===== src/rtl/pipe_hazard_ctrl.sv =====
// Pipeline sequencer for the 5-stage core: resolves memory-wait, branch and RAW-hazard
// stalls into freeze/flush controls, with a memory timeout watchdog and perf counters.
module pipe_hazard_ctrl #(
   parameter int MEM_TIMEOUT = 64,
   parameter int CNT_W       = 16
) (
   input  logic             clk,
   input  logic             rst,
   input  logic [3:0]       src1,
   input  logic [3:0]       src2,
   input  logic             two_src,
   input  logic             exe_wb_en,
   input  logic [3:0]       exe_dest,
   input  logic             exe_mem_r,
   input  logic             mem_wb_en,
   input  logic [3:0]       mem_dest,
   input  logic             fwd_en,
   input  logic             branch_taken,
   input  logic             mem_req,
   input  logic             mem_ready,
   output logic             pc_freeze,
   output logic             if_freeze,
   output logic             if_flush,
   output logic             id_flush,
   output logic             exe_freeze,
   output logic             mem_freeze,
   output logic             hazard,
   output logic             mem_err,
   output logic [CNT_W-1:0] stall_cnt,
   output logic [CNT_W-1:0] flush_cnt,
   output logic [1:0]       state_dbg
);

   typedef enum logic [1:0] {
      RUN      = 2'd0,
      MEM_WAIT = 2'd1,
      ERR      = 2'd2
   } state_t;

   localparam logic [7:0] TIMEOUT_M1 = 8'(MEM_TIMEOUT - 1);

   state_t           state_q, state_d;
   logic [7:0]       wait_cnt_q, wait_cnt_d;
   logic             mem_err_q, mem_err_d;
   logic [CNT_W-1:0] stall_cnt_q, stall_cnt_d;
   logic [CNT_W-1:0] flush_cnt_q, flush_cnt_d;

   logic raw_hazard;
   logic mem_stall;
   logic pc_fr, if_fr, if_fl, id_fl, exe_fr, mem_fr;

   // With forwarding only a load feeding the very next instruction must stall.
   always_comb begin
      if (fwd_en) begin
         raw_hazard = exe_mem_r & ((src1 == exe_dest) | (two_src & (src2 == exe_dest)));
      end else begin
         raw_hazard = (exe_wb_en & (src1 == exe_dest))
                    | (two_src & exe_wb_en & (src2 == exe_dest))
                    | (mem_wb_en & (src1 == mem_dest))
                    | (two_src & mem_wb_en & (src2 == mem_dest));
      end
   end

   always_comb begin
      state_d    = state_q;
      wait_cnt_d = wait_cnt_q;
      mem_err_d  = mem_err_q;
      mem_stall  = 1'b0;
      case (state_q)
         RUN: begin
            mem_stall = mem_req & ~mem_ready;
            if (mem_stall) begin
               state_d    = MEM_WAIT;
               wait_cnt_d = 8'd1;
            end
         end
         MEM_WAIT: begin
            mem_stall = ~mem_ready;
            if (mem_ready) begin
               state_d    = RUN;
               wait_cnt_d = 8'd0;
            end else if (wait_cnt_q == TIMEOUT_M1) begin
               state_d   = ERR;
               mem_err_d = 1'b1;
            end else begin
               wait_cnt_d = wait_cnt_q + 8'd1;
            end
         end
         ERR: begin
            mem_stall = 1'b1;
            mem_err_d = 1'b1;
         end
         default: begin
            state_d    = RUN;
            wait_cnt_d = 8'd0;
         end
      endcase
   end

   // Every flush also freezes IF/ID: the register only honours flush while frozen.
   always_comb begin
      pc_fr  = 1'b0;
      if_fr  = 1'b0;
      if_fl  = 1'b0;
      id_fl  = 1'b0;
      exe_fr = 1'b0;
      mem_fr = 1'b0;
      if (mem_stall) begin
         pc_fr  = 1'b1;
         if_fr  = 1'b1;
         exe_fr = 1'b1;
         mem_fr = 1'b1;
      end else if (branch_taken) begin
         if_fr = 1'b1;
         if_fl = 1'b1;
         id_fl = 1'b1;
      end else if (raw_hazard) begin
         pc_fr = 1'b1;
         if_fr = 1'b1;
         id_fl = 1'b1;
      end
   end

   assign pc_freeze  = rst & pc_fr;
   assign if_freeze  = rst & if_fr;
   assign if_flush   = rst & if_fl;
   assign id_flush   = rst & id_fl;
   assign exe_freeze = rst & exe_fr;
   assign mem_freeze = rst & mem_fr;
   assign hazard     = rst & raw_hazard;
   assign mem_err    = mem_err_q;
   assign stall_cnt  = stall_cnt_q;
   assign flush_cnt  = flush_cnt_q;
   assign state_dbg  = state_q;

   // Counters saturate at all-ones rather than wrapping.
   always_comb begin
      stall_cnt_d = stall_cnt_q;
      flush_cnt_d = flush_cnt_q;
      if (pc_freeze && (stall_cnt_q != '1)) begin
         stall_cnt_d = stall_cnt_q + CNT_W'(1);
      end
      if (if_flush && (flush_cnt_q != '1)) begin
         flush_cnt_d = flush_cnt_q + CNT_W'(1);
      end
   end

   always_ff @(posedge clk or negedge rst) begin
      if (!rst) begin
         state_q     <= RUN;
         wait_cnt_q  <= 8'd0;
         mem_err_q   <= 1'b0;
         stall_cnt_q <= '0;
         flush_cnt_q <= '0;
      end else begin
         state_q     <= state_d;
         wait_cnt_q  <= wait_cnt_d;
         mem_err_q   <= mem_err_d;
         stall_cnt_q <= stall_cnt_d;
         flush_cnt_q <= flush_cnt_d;
      end
   end

endmodule

===== config.mk =====
export PLATFORM = asap7
export DESIGN_NAME = pipe_hazard_ctrl
export DESIGN_NICKNAME = d
export VERILOG_FILES = /design/src/rtl/pipe_hazard_ctrl.sv
export SDC_FILE = /design/constraint.sdc
export NUM_CORES = 1
export LEC_CHECK = 0
export ABC_AREA = 1
export BUFFER_PORTS_ARGS = -buffer_cell BUFx2_ASAP7_75t_R
export CAP_MARGIN = 10
export CORE_MARGIN = 2.5
export CORE_UTILIZATION = 52
export CORNER = TC
export DETAILED_ROUTE_END_ITERATION = 7
export PLACE_DENSITY = 0.85
export SYNTH_ARGS = -nofsm -noshare
export SYNTH_HDL_FRONTEND = slang
export SYNTH_SLANG_ARGS = --single-unit

===== constraint.sdc =====
# times in ps, capacitances in fF
create_clock -name clk -period 280 [get_ports clk]
set_input_delay 56 -clock clk [delete_from_list [all_inputs] [get_ports clk]]
set_output_delay 56 -clock clk [all_outputs]
set_load 5 [all_outputs]

==> results.sh, run 1 <==
export IMPL_grt_overflow=0
export IMPL_total_leakage_power_nw=59.4
export IMPL_hold_viol=0
export IMPL_area_growth_pct=36.5
export IMPL_placed_cell_area_um2=61.9
export IMPL_crit_arrival_ps=263
export IMPL_outcome="finished, violations left"
export IMPL_wl_per_cell_um=1.74
export IMPL_dr_first_iter_drc_count=31
export IMPL_start_util_pct=53.5
export IMPL_numPortBuffers=67
export IMPL_fmax_ghz=3.14
export IMPL_yosys_top_cells_area="DFFASRHQNx1 (34%), OAI21x1 (11%), XOR2x2 (9.6%), NAND2x1 (7.4%), INVx1 (5.2%)"
export IMPL_hold_buffers=0
export IMPL_insertion_delay_ps=54
export IMPL_powerDensity_nw_per_um2=10200
export IMPL_layoutNonFillerInstCount=605
export IMPL_synth_seq_cells=43
export IMPL_root_buffer="BUFx2"
export IMPL_drc=0
export IMPL_synthTopCellsByCount="INVx1 (58), OAI21x1 (45), DFFASRHQNx1 (43)"
export IMPL_synth_distinct_cells=33
export IMPL_path_clk_slew_ps=37
export IMPL_drt_vias_per_instance=5.90
export IMPL_grt_total_usage_pct=6.05
export IMPL_nets=561
export IMPL_grt_pass1_vias=3573
export IMPL_die_x_um=14.7
export IMPL_period_minus_slack_ps=319
export IMPL_netlist_area_leader_share_pct=33.6
export IMPL_setup_viol=24
export IMPL_dp_slack_ps=-23.6
export IMPL_yosysMostFrequentCell="INVx1"
export IMPL_peakVddDrop_uv=2880
export IMPL_async_reset_ff_share_pct=100
export IMPL_yosysTopAreaCell="DFFASRHQNx1"
export IMPL_startpoint_type="flip-flop"
export IMPL_cts_tree="done"
export IMPL_holdCritPathClass="primary input to asynchronous set/reset pin"
export IMPL_violations="setup timing"
export IMPL_rsz0062_at_grt="yes"
export IMPL_placed_cells=580
export IMPL_synth_top_flop_cell="DFFASRHQNx1"
export IMPL_gp_congestion=0.537
export IMPL_drtAntennaViolNets=0
export IMPL_ys_seq_area_share_pct=33.6
export IMPL_period_share_pct=114
export IMPL_wirelength_mm=1.05
export IMPL_grt_max_degree=44
export IMPL_n_antenna_cell=0
export IMPL_design_die_area_um2=215
export IMPL_relSlewSlack_pct=57.3
export IMPL_grt_pass1_wl_mm=1.72
export IMPL_core_area_um2=90.8
export IMPL_ys_warn_count=1
export IMPL_fin_area_um2=66.3
export IMPL_syn_inst=354
export IMPL_numCtsBuffers=5
export IMPL_synth_avg_cell_area_um2=0.137
export IMPL_syn_cell_area_um2=48.6
export IMPL_io_pins=68
export IMPL_post_dp_hpwl_um=847
export IMPL_drv_slew=0
export IMPL_final_layout_size_suffix_gt1_share_pct=43.7
export IMPL_clock_skew_ps=6.66
export IMPL_row_count=35
export IMPL_fin_ws_ps=-38.6
export IMPL_fp_dieH_um=14.7
export IMPL_worst_setup_path_type="flip-flop to output port"
export IMPL_vias=3571
export IMPL_tns_ps=-416
export IMPL_cts_sinks=43
export IMPL_maxCapViolations=0
export IMPL_worstMarginPinSlew_ps=137
export IMPL_firstDrtPassIters=4
export IMPL_worstPathRequired_ps=224
export IMPL_h_tree_depth=2
export IMPL_cts_max_path_buffers=2
export IMPL_end_kind="output port"
export IMPL_critPathMaxFanout=3
[timing repair]
item | in CTS | in global routing
gates resized for setup | 28 | 36
setup buffers | 8 | 8
pin swaps | 12 | 34
endpoints found under the setup margin | 28 | 37
gates cloned | 2 | 1
[power by group]
part | internal, mW | switching, mW | leakage (nW) | total (mW)
logic | 0.185 | 0.230 | 52.3 | 0.415
clock network | 0.0234 | 0.0567 | 0.486 | 0.0800
registers | 0.159 | 0.0211 | 6.56 | 0.180
[path summary, 6_finish.rpt]
path | startpoint | to | slack (ps) | cells past startpoint
hold / removal | rst | wait_cnt_q[6]$_DFFE_PN0P_ | 39 | 2
hold reg to reg | wait_cnt_q[4]$_DFFE_PN0P_ | wait_cnt_q[4]$_DFFE_PN0P_ | 60 | 1
setup / recovery | state_dbg[0]$_DFFE_PN0P_ | if_freeze | -39 | 7
min in group clk | mem_ready | wait_cnt_q[0]$_DFFE_PN0P_ | 56 | 6
setup reg to reg | state_dbg[0]$_DFFE_PN0P_ | stall_cnt[4]$_DFFE_PN0P_ | -19 | 10
max in group asynchronous | rst | stall_cnt[1]$_DFFE_PN0P_ | 195 | 2
[flip-flops by register name (all words and copies together), names as in the netlist]
signal      cells
state_dbg       2
wait_cnt_q      8
mem_err         1
stall_cnt      16
flush_cnt      16
[layout by cell type (no fill, tap or decap), types with 8 or more instances in the layout]
cell type	count
BUFx2	57
XOR2x2	29
DFFASRHQNx1	43
BUFx3	61
AOI21x1	15
NOR2x1	23
NAND2x2	9
NAND3x1	8
OAI21x1	45
XNOR2x2	11
TIEHIx1	43
AO21x1	9
BUFx6f	21
INVx1	53
INVx2	8
NAND2x1	35
[metal layers]
| metal | global-route usage, % | vias to the layer above | share of wire (%) | wire length [um] |
|---|---|---|---|---|
| M1 | - | 1428 | - | - |
| M2 | 11.6 | 1941 | 33 | 342 |
| M3 | 13.1 | 172 | 52 | 543 |
| M4 | 3.64 | 30 | 13 | 137 |
| M5 | 1.07 | 0 | 2.8 | 29 |
| M6 | 0 | 0 | 0 | 0 |
| M7 | 0 | - | 0 | 0 |
[worst max-delay path, stage by stage (launching register included)]
cell,delay [ps]
DFFASRHQNx1,76
NAND2x1,24
OA21x2,28
AND2x4,22
INVx4,8
BUFx6f,16
NAND2x2,11
BUFx6f,20
[cell families (layout without fill, tap and decap cells)]
| kind of cell | after synthesis | count (layout) | share of synthesized area (%) |
|---|---|---|---|
| AOI/OAI and AO/OA | 80 | 80 | 19.0 |
| xor gates and xnor gates | 41 | 41 | 13.6 |
| buffers and inverters | 72 | 210 | 7.87 |
| DFF | 43 | 43 | 33.6 |
| other | 1 | 43 | 0.0901 |
| and+or+nand+nor | 117 | 118 | 25.9 |
[layout make-up]
type                       instances  area, um2
tie                               43       1.88
tap                               70       2.04
timing repair buffer             139       13.1
inverter                          64       3.06
multi-input combinational        239       29.4
clock buffer                       6      0.437
sequential                        43       16.3
fill                             449       24.6
clock inverter                     1     0.0729
[stage by stage]
| step | total power [mW] | utilization, % | hold WS [ps] |
|---|---|---|---|
| after floorplan | 0.445 | - | 34.8 |
| after global placement | 0.558 | 68.2 | 60.0 |
| final | 0.675 | 73.0 | 39.1 |
| after CTS | 0.657 | 70.8 | 43.2 |
| after detailed placement | 0.565 | 68.2 | 60.5 |
| after global routing | 0.699 | 73.0 | 38.9 |
(Power assumes the default switching activity.)
==> run 2, diff against run 1 <==
CORE_UTILIZATION = 45   (was 52)
PLACE_DENSITY = 0.76   (was 0.85)
==> results.sh, run 2 (same netlist as run 1, synthesis figures left out) <==
export IMPL_worstMarginPinSlew_ps=138
export IMPL_critPathBufInv=3
export IMPL_firstDrtPassIters=3
export IMPL_final_layout_size_suffix_gt1_share_pct=42.3
export IMPL_cpMaxStageDelayCell="DFFASRHQNx1"
export IMPL_routed_top_layer="M5"
export IMPL_nFillCells=553
export IMPL_multi_input_area_um2=28.9
export IMPL_outcome="finished, violations left"
export IMPL_violations="setup timing"
export IMPL_startpoint_type="flip-flop"
export IMPL_total_leakage_power_nw=56.3
export IMPL_worstPathRequired_ps=224
export IMPL_rsz0062_at_grt="yes"
export IMPL_drv_slew=0
export IMPL_grt_max_degree=42
export IMPL_layout_commonest_cell="BUFx2"
export IMPL_grt_pass1_vias=3484
export IMPL_area_growth_pct=34.1
export IMPL_drc=0
export IMPL_grt_overflow=0
export IMPL_n_antenna_cell=0
export IMPL_drt_vias_per_instance=5.89
export IMPL_die_x_um=15.4
export IMPL_grt_total_usage_pct=5.43
export IMPL_holdCritPathClass="primary input to asynchronous set/reset pin"
export IMPL_numPortBuffers=67
export IMPL_fin_ws_ps=-41.3
export IMPL_setup_viol=24
export IMPL_root_buffer="BUFx2"
export IMPL_wl_m3_um=512
export IMPL_cts_sinks=43
export IMPL_drtAntennaViolNets=0
export IMPL_start_util_pct=47.1
export IMPL_cts_tree="done"
export IMPL_worst_setup_path_type="flip-flop to output port"
export IMPL_wirelength_mm=1.03
export IMPL_core_area_um2=103
export IMPL_nets=556
export IMPL_placed_cells=579
export IMPL_cp_top_family="flip-flops"
export IMPL_clock_skew_ps=7.39
export IMPL_final_cell_mix="BUFx2 (67), BUFx3 (56), INVx1 (54)"
export IMPL_period_share_pct=115
export IMPL_hold_viol=0
export IMPL_path_cells="NAND2x1, OA21x2, AND2x4, INVx3, BUFx3, NAND2x1, BUFx3"
export IMPL_layoutNonFillerInstCount=604
export IMPL_gp_congestion=0.531
export IMPL_whs_ps=6.00
export IMPL_fp_dieH_um=15.4
export IMPL_insertion_delay_ps=57
export IMPL_dr_first_iter_drc_count=63
export IMPL_vias=3559
export IMPL_seq_area_um2=16.3
export IMPL_fmax_ghz=3.11
export IMPL_peakVddDrop_uv=3390
export IMPL_crit_start="state_dbg[0]$_DFFE_PN0P_"
export IMPL_slowest_delay_ps=75
export IMPL_end_kind="output port"
export IMPL_row_count=37
export IMPL_wl_m4_um=133
export IMPL_post_dp_hpwl_um=839
export IMPL_tns_ps=-389
export IMPL_crit_arrival_ps=265
export IMPL_r2r_start="state_dbg[1]$_DFFE_PN0P_"
export IMPL_period_minus_slack_ps=321
export IMPL_cts_max_path_buffers=2
export IMPL_wl_per_cell_um=1.70
export IMPL_powerDensity_nw_per_um2=10900
export IMPL_critPathMaxFanout=3
export IMPL_grt_pass1_wl_mm=1.68
export IMPL_io_pins=68
export IMPL_path_clk_slew_ps=37
export IMPL_wl_m2_um=355
export IMPL_numCtsBuffers=5
export IMPL_maxCapViolations=0
export IMPL_design_die_area_um2=237
export IMPL_power_total_mw=0.708
export IMPL_relSlewSlack_pct=57.0
export IMPL_h_tree_depth=2
-- run 2: changes by cell type in the layout (fill, tap and decap cells not counted), sizes merged --
cell	change
BUF	-3
INV	-1
NAND2	-1
-- run 2: metrics by stage --
| step | util, % | instance area [um2] | setup slack, ps |
|---|---|---|---|
| 2_1_floorplan | - | 50.6 | -43.3 |
| 3_3_place_gp | 59.7 | 61.5 | -17.9 |
| 3_5_place_dp | 59.7 | 61.5 | -21.0 |
| 4_1_cts | 62.1 | 63.9 | -45.8 |
| 5_1_grt | 63.2 | 65.1 | -55.5 |
| 6_report | 63.2 | 65.1 | -41.3 |
-- run 2: final cells by class --
cell class	count	share of cell area, %
clock buffer	7	1.14
multi-input combinational	238	44.4
tie	43	2.89
timing repair buffer	135	18.6
inverter	64	4.66
tap	74	3.31
sequential	43	25.0
-- run 2: metal layers --
layer	vias to the layer above	track usage (%)
M7	-	0
M6	0	0
M5	0	0.942
M4	35	3.38
M3	181	11.1
M2	1926	11.0
M1	1417	-
-- run 2: path summary, 6_finish.rpt --
path	slack, ps	endpoint	cells past startpoint
setup / recovery	-41	if_freeze	7
hold / removal	6	stall_cnt[0]$_DFFE_PN0P_	2
setup reg to reg	-16	stall_cnt[3]$_DFFE_PN0P_	10
hold reg to reg	59	flush_cnt[15]$_DFFE_PN0P_	1
max in group asynchronous	177	stall_cnt[15]$_DFFE_PN0P_	3
min in group clk	56	wait_cnt_q[0]$_DFFE_PN0P_	6
-- run 2: where the power goes --
part           switching, mW  internal [mW]  total, mW
Clock                 0.0586         0.0451      0.104
Combinational          0.231          0.193      0.424
Sequential            0.0212          0.159      0.180
Total                  0.311          0.397      0.708
-- run 2: timing repair --
item                                   4_1_cts  5_1_grt
hold buffers                                 1        0
cloned                                       1        0
setup endpoints to repair                   30       43
pin swaps                                   23       14
gates resized for setup                     20       10
setup buffers                               10        7
endpoints found under the hold margin        2        0
==> run 3, diff against run 2 <==
ABC_AREA = default   (was 1)
PLACE_DENSITY = 0.78   (was 0.76)
==> results.sh, run 3 <==
export IMPL_end_kind="output port"
export IMPL_drc=0
export IMPL_synth_avg_cell_area_um2=0.149
export IMPL_rsz0062_at_grt="yes"
export IMPL_startpoint_type="flip-flop"
export IMPL_cts_tree="done"
export IMPL_nets=463
export IMPL_clock_power_share_pct=21.2
export IMPL_fp_dieH_um=14.0
export IMPL_vias=2916
export IMPL_core_area_um2=77.0
export IMPL_worstPathRequired_ps=224
export IMPL_synth_distinct_cells=29
export IMPL_ys_warn_count=1
export IMPL_dr_first_iter_drc_count=40
export IMPL_area_growth_pct=51.5
export IMPL_netlist_area_leader_share_pct=44.9
export IMPL_holdCritPathClass="primary input to flip-flop"
export IMPL_h_tree_depth=2
export IMPL_p_comb_share_pct=40.4
export IMPL_peakVddDrop_uv=3530
export IMPL_placed_cell_area_um2=50.0
export IMPL_p_switching_mw=0.170
export IMPL_yosysTopAreaCell="DFFASRHQNx1"
export IMPL_final_layout_size_suffix_gt1_share_pct=53.4
export IMPL_synth_seq_cells=43
export IMPL_die_x_um=14.0
export IMPL_setup_viol=41
export IMPL_hold_viol=0
export IMPL_insertion_delay_ps=56
export IMPL_drtAntennaViolNets=0
export IMPL_drv_slew=0
export IMPL_grt_max_degree=44
export IMPL_grt_pass1_wl_mm=1.36
export IMPL_root_buffer="BUFx2"
export IMPL_drt_vias_per_instance=5.81
export IMPL_cts_max_path_buffers=2
export IMPL_power_total_mw=0.466
export IMPL_gp_congestion=0.571
export IMPL_relSlewSlack_pct=59.5
export IMPL_design_die_area_um2=196
export IMPL_grt_overflow=0
export IMPL_n_antenna_cell=0
export IMPL_period_minus_slack_ps=350
export IMPL_wirelength_um=884
export IMPL_firstDrtPassIters=3
export IMPL_io_pins=68
export IMPL_synth_top_flop_cell="DFFASRHQNx1"
export IMPL_cpMaxStageDelayCell="DFFASRHQNx1"
export IMPL_syn_inst=244
export IMPL_grt_total_usage_pct=5.32
export IMPL_total_leakage_power_nw=53.4
export IMPL_crit_arrival_ps=294
export IMPL_path_cells="INVx3, OA211x2, OR2x2, AND2x4, AOI21x1, BUFx6f, INVx3, BUFx6f"
export IMPL_worst_setup_path_type="flip-flop to output port"
export IMPL_fin_ws_ps=-70.3
export IMPL_fmax_ghz=2.86
export IMPL_dp_slack_ps=-53.3
export IMPL_cts_sinks=43
export IMPL_seq_power_share_pct=38.4
export IMPL_maxCapViolations=0
export IMPL_post_dp_hpwl_um=701
export IMPL_syn_cell_area_um2=36.3
export IMPL_ys_seq_area_share_pct=44.9
export IMPL_powerDensity_nw_per_um2=8470
export IMPL_yosys_top_cells_area="DFFASRHQNx1 (45%), XNOR2x2 (15%), OR3x1 (5.5%), INVx1 (5.2%), OAI21x1 (3.9%)"
export IMPL_worstMarginPinSlew_ps=130
export IMPL_tns_ps=-1799
export IMPL_clock_skew_ps=5.72
export IMPL_fin_area_um2=55.1
export IMPL_wl_per_cell_um=1.76
export IMPL_period_share_pct=125
export IMPL_outcome="finished, violations left"
export IMPL_final_cell_mix="BUFx3 (79), BUFx2 (55), DFFASRHQNx1 (43), TIEHIx1 (43), INVx1 (39)"
export IMPL_grt_pass1_vias=2818
export IMPL_switching_share_pct=36.4
export IMPL_path_clk_slew_ps=40
export IMPL_async_reset_ff_share_pct=100
export IMPL_slowest_delay_ps=77
export IMPL_internal_power_mw=0.297
export IMPL_start_util_pct=47.2
export IMPL_violations="setup timing"
export IMPL_row_count=32
export IMPL_synthTopCellsByCount="DFFASRHQNx1 (43), INVx1 (43), XNOR2x2 (35)"
export IMPL_critPathMaxFanout=3
export IMPL_numCtsBuffers=5
export IMPL_layout_commonest_cell="BUFx3"
export IMPL_numPortBuffers=67
run 3: cell count changes in the layout (fill, tap and decap cells not counted), sizes merged, moves of 11 or more:
cell	change
AOI21	-11
BUF	+12
INV	-19
NAND2	-39
NAND3	-12
NOR2	-26
OAI21	-33
OR3	+19
XNOR2	+26
XOR2	-28
run 3: final cells by class:
type	count	area, um2
clock buffer	7	0.642
timing repair buffer	147	13.7
sequential	43	16.3
fill	381	21.9
tap	64	1.87
tie	43	1.88
clock inverter	1	0.0875
multi-input combinational	153	18.5
inverter	44	2.04
run 3: metal layers:
| metal | global-route usage (%) | up-vias | wire length, um |
|---|---|---|---|
| M5 | 0.969 | 0 | 24 |
| M4 | 3.89 | 30 | 124 |
| M2 | 10.3 | 1577 | 314 |
| M7 | 0 | - | 0 |
| M1 | - | 1141 | - |
| M6 | 0 | 0 | 0 |
| M3 | 10.7 | 168 | 420 |
run 3: critical path, delay by kind of cell, from the launching register on:
kind | cells | cell delay [ps]
flip-flops | 1 | 77
buffers and inverters | 4 | 58
AO/OA/AOI/OAI | 2 | 53
AND/OR/NAND/NOR | 2 | 49
run 3: what timing repair did:
| item | CTS | global route |
|---|---|---|
| cloned | 1 | 0 |
| setup buffers | 14 | 12 |
| resized for setup | 48 | 16 |
| setup endpoints to repair | 41 | 44 |
| hold buffers | 0 | 0 |
| pin swaps | 41 | 22 |
run 3: metrics by stage:
step           utilization [%]  hold WS [ps]  cells
4_1_cts                   69.8          45.9    493
3_5_place_dp              64.9          59.4    471
5_1_grt                   71.5          44.6    502
2_1_floorplan                -          34.8    286
6_report                  71.5          46.5    502
3_3_place_gp              64.9          58.2    471
run 3: final timing paths:
path | startpoint | end | slack [ps] | cells past startpoint
max | state_dbg[0]$_DFFE_PN0P_ | pc_freeze | -70 | 8
min | mem_req | state_dbg[0]$_DFFE_PN0P_ | 46 | 3
max reg2reg | stall_cnt[4]$_DFFE_PN0P_ | stall_cnt[3]$_DFFE_PN0P_ | -60 | 8
min reg2reg | flush_cnt[15]$_DFFE_PN0P_ | flush_cnt[15]$_DFFE_PN0P_ | 58 | 1
max in group asynchronous | rst | flush_cnt[14]$_DFFE_PN0P_ | 185 | 3
min in group asynchronous | rst | stall_cnt[13]$_DFFE_PN0P_ | 56 | 3
run 3: power by group through the flow:
stage               sequential [mW]  clock [mW]  combinational, mW
floorplan                     0.190           0              0.105
global placement              0.184           0              0.176
detailed placement            0.184           0              0.178
CTS                           0.179      0.0996              0.187
global route                  0.180       0.104              0.197
finish                        0.179      0.0988              0.189
run 3: cell families (layout without fill, tap and decap cells):
| kind of cell | after synthesis | in the layout | synth area share, % |
|---|---|---|---|
| other | 1 | 43 | 0.120 |
| XOR/XNOR | 39 | 39 | 17.3 |
| flip-flops | 43 | 43 | 44.9 |
| AND/OR/NAND/NOR | 83 | 84 | 22.2 |
| buffers and inverters | 48 | 199 | 6.22 |
| AO/OA/AOI/OAI | 30 | 30 | 9.31 |
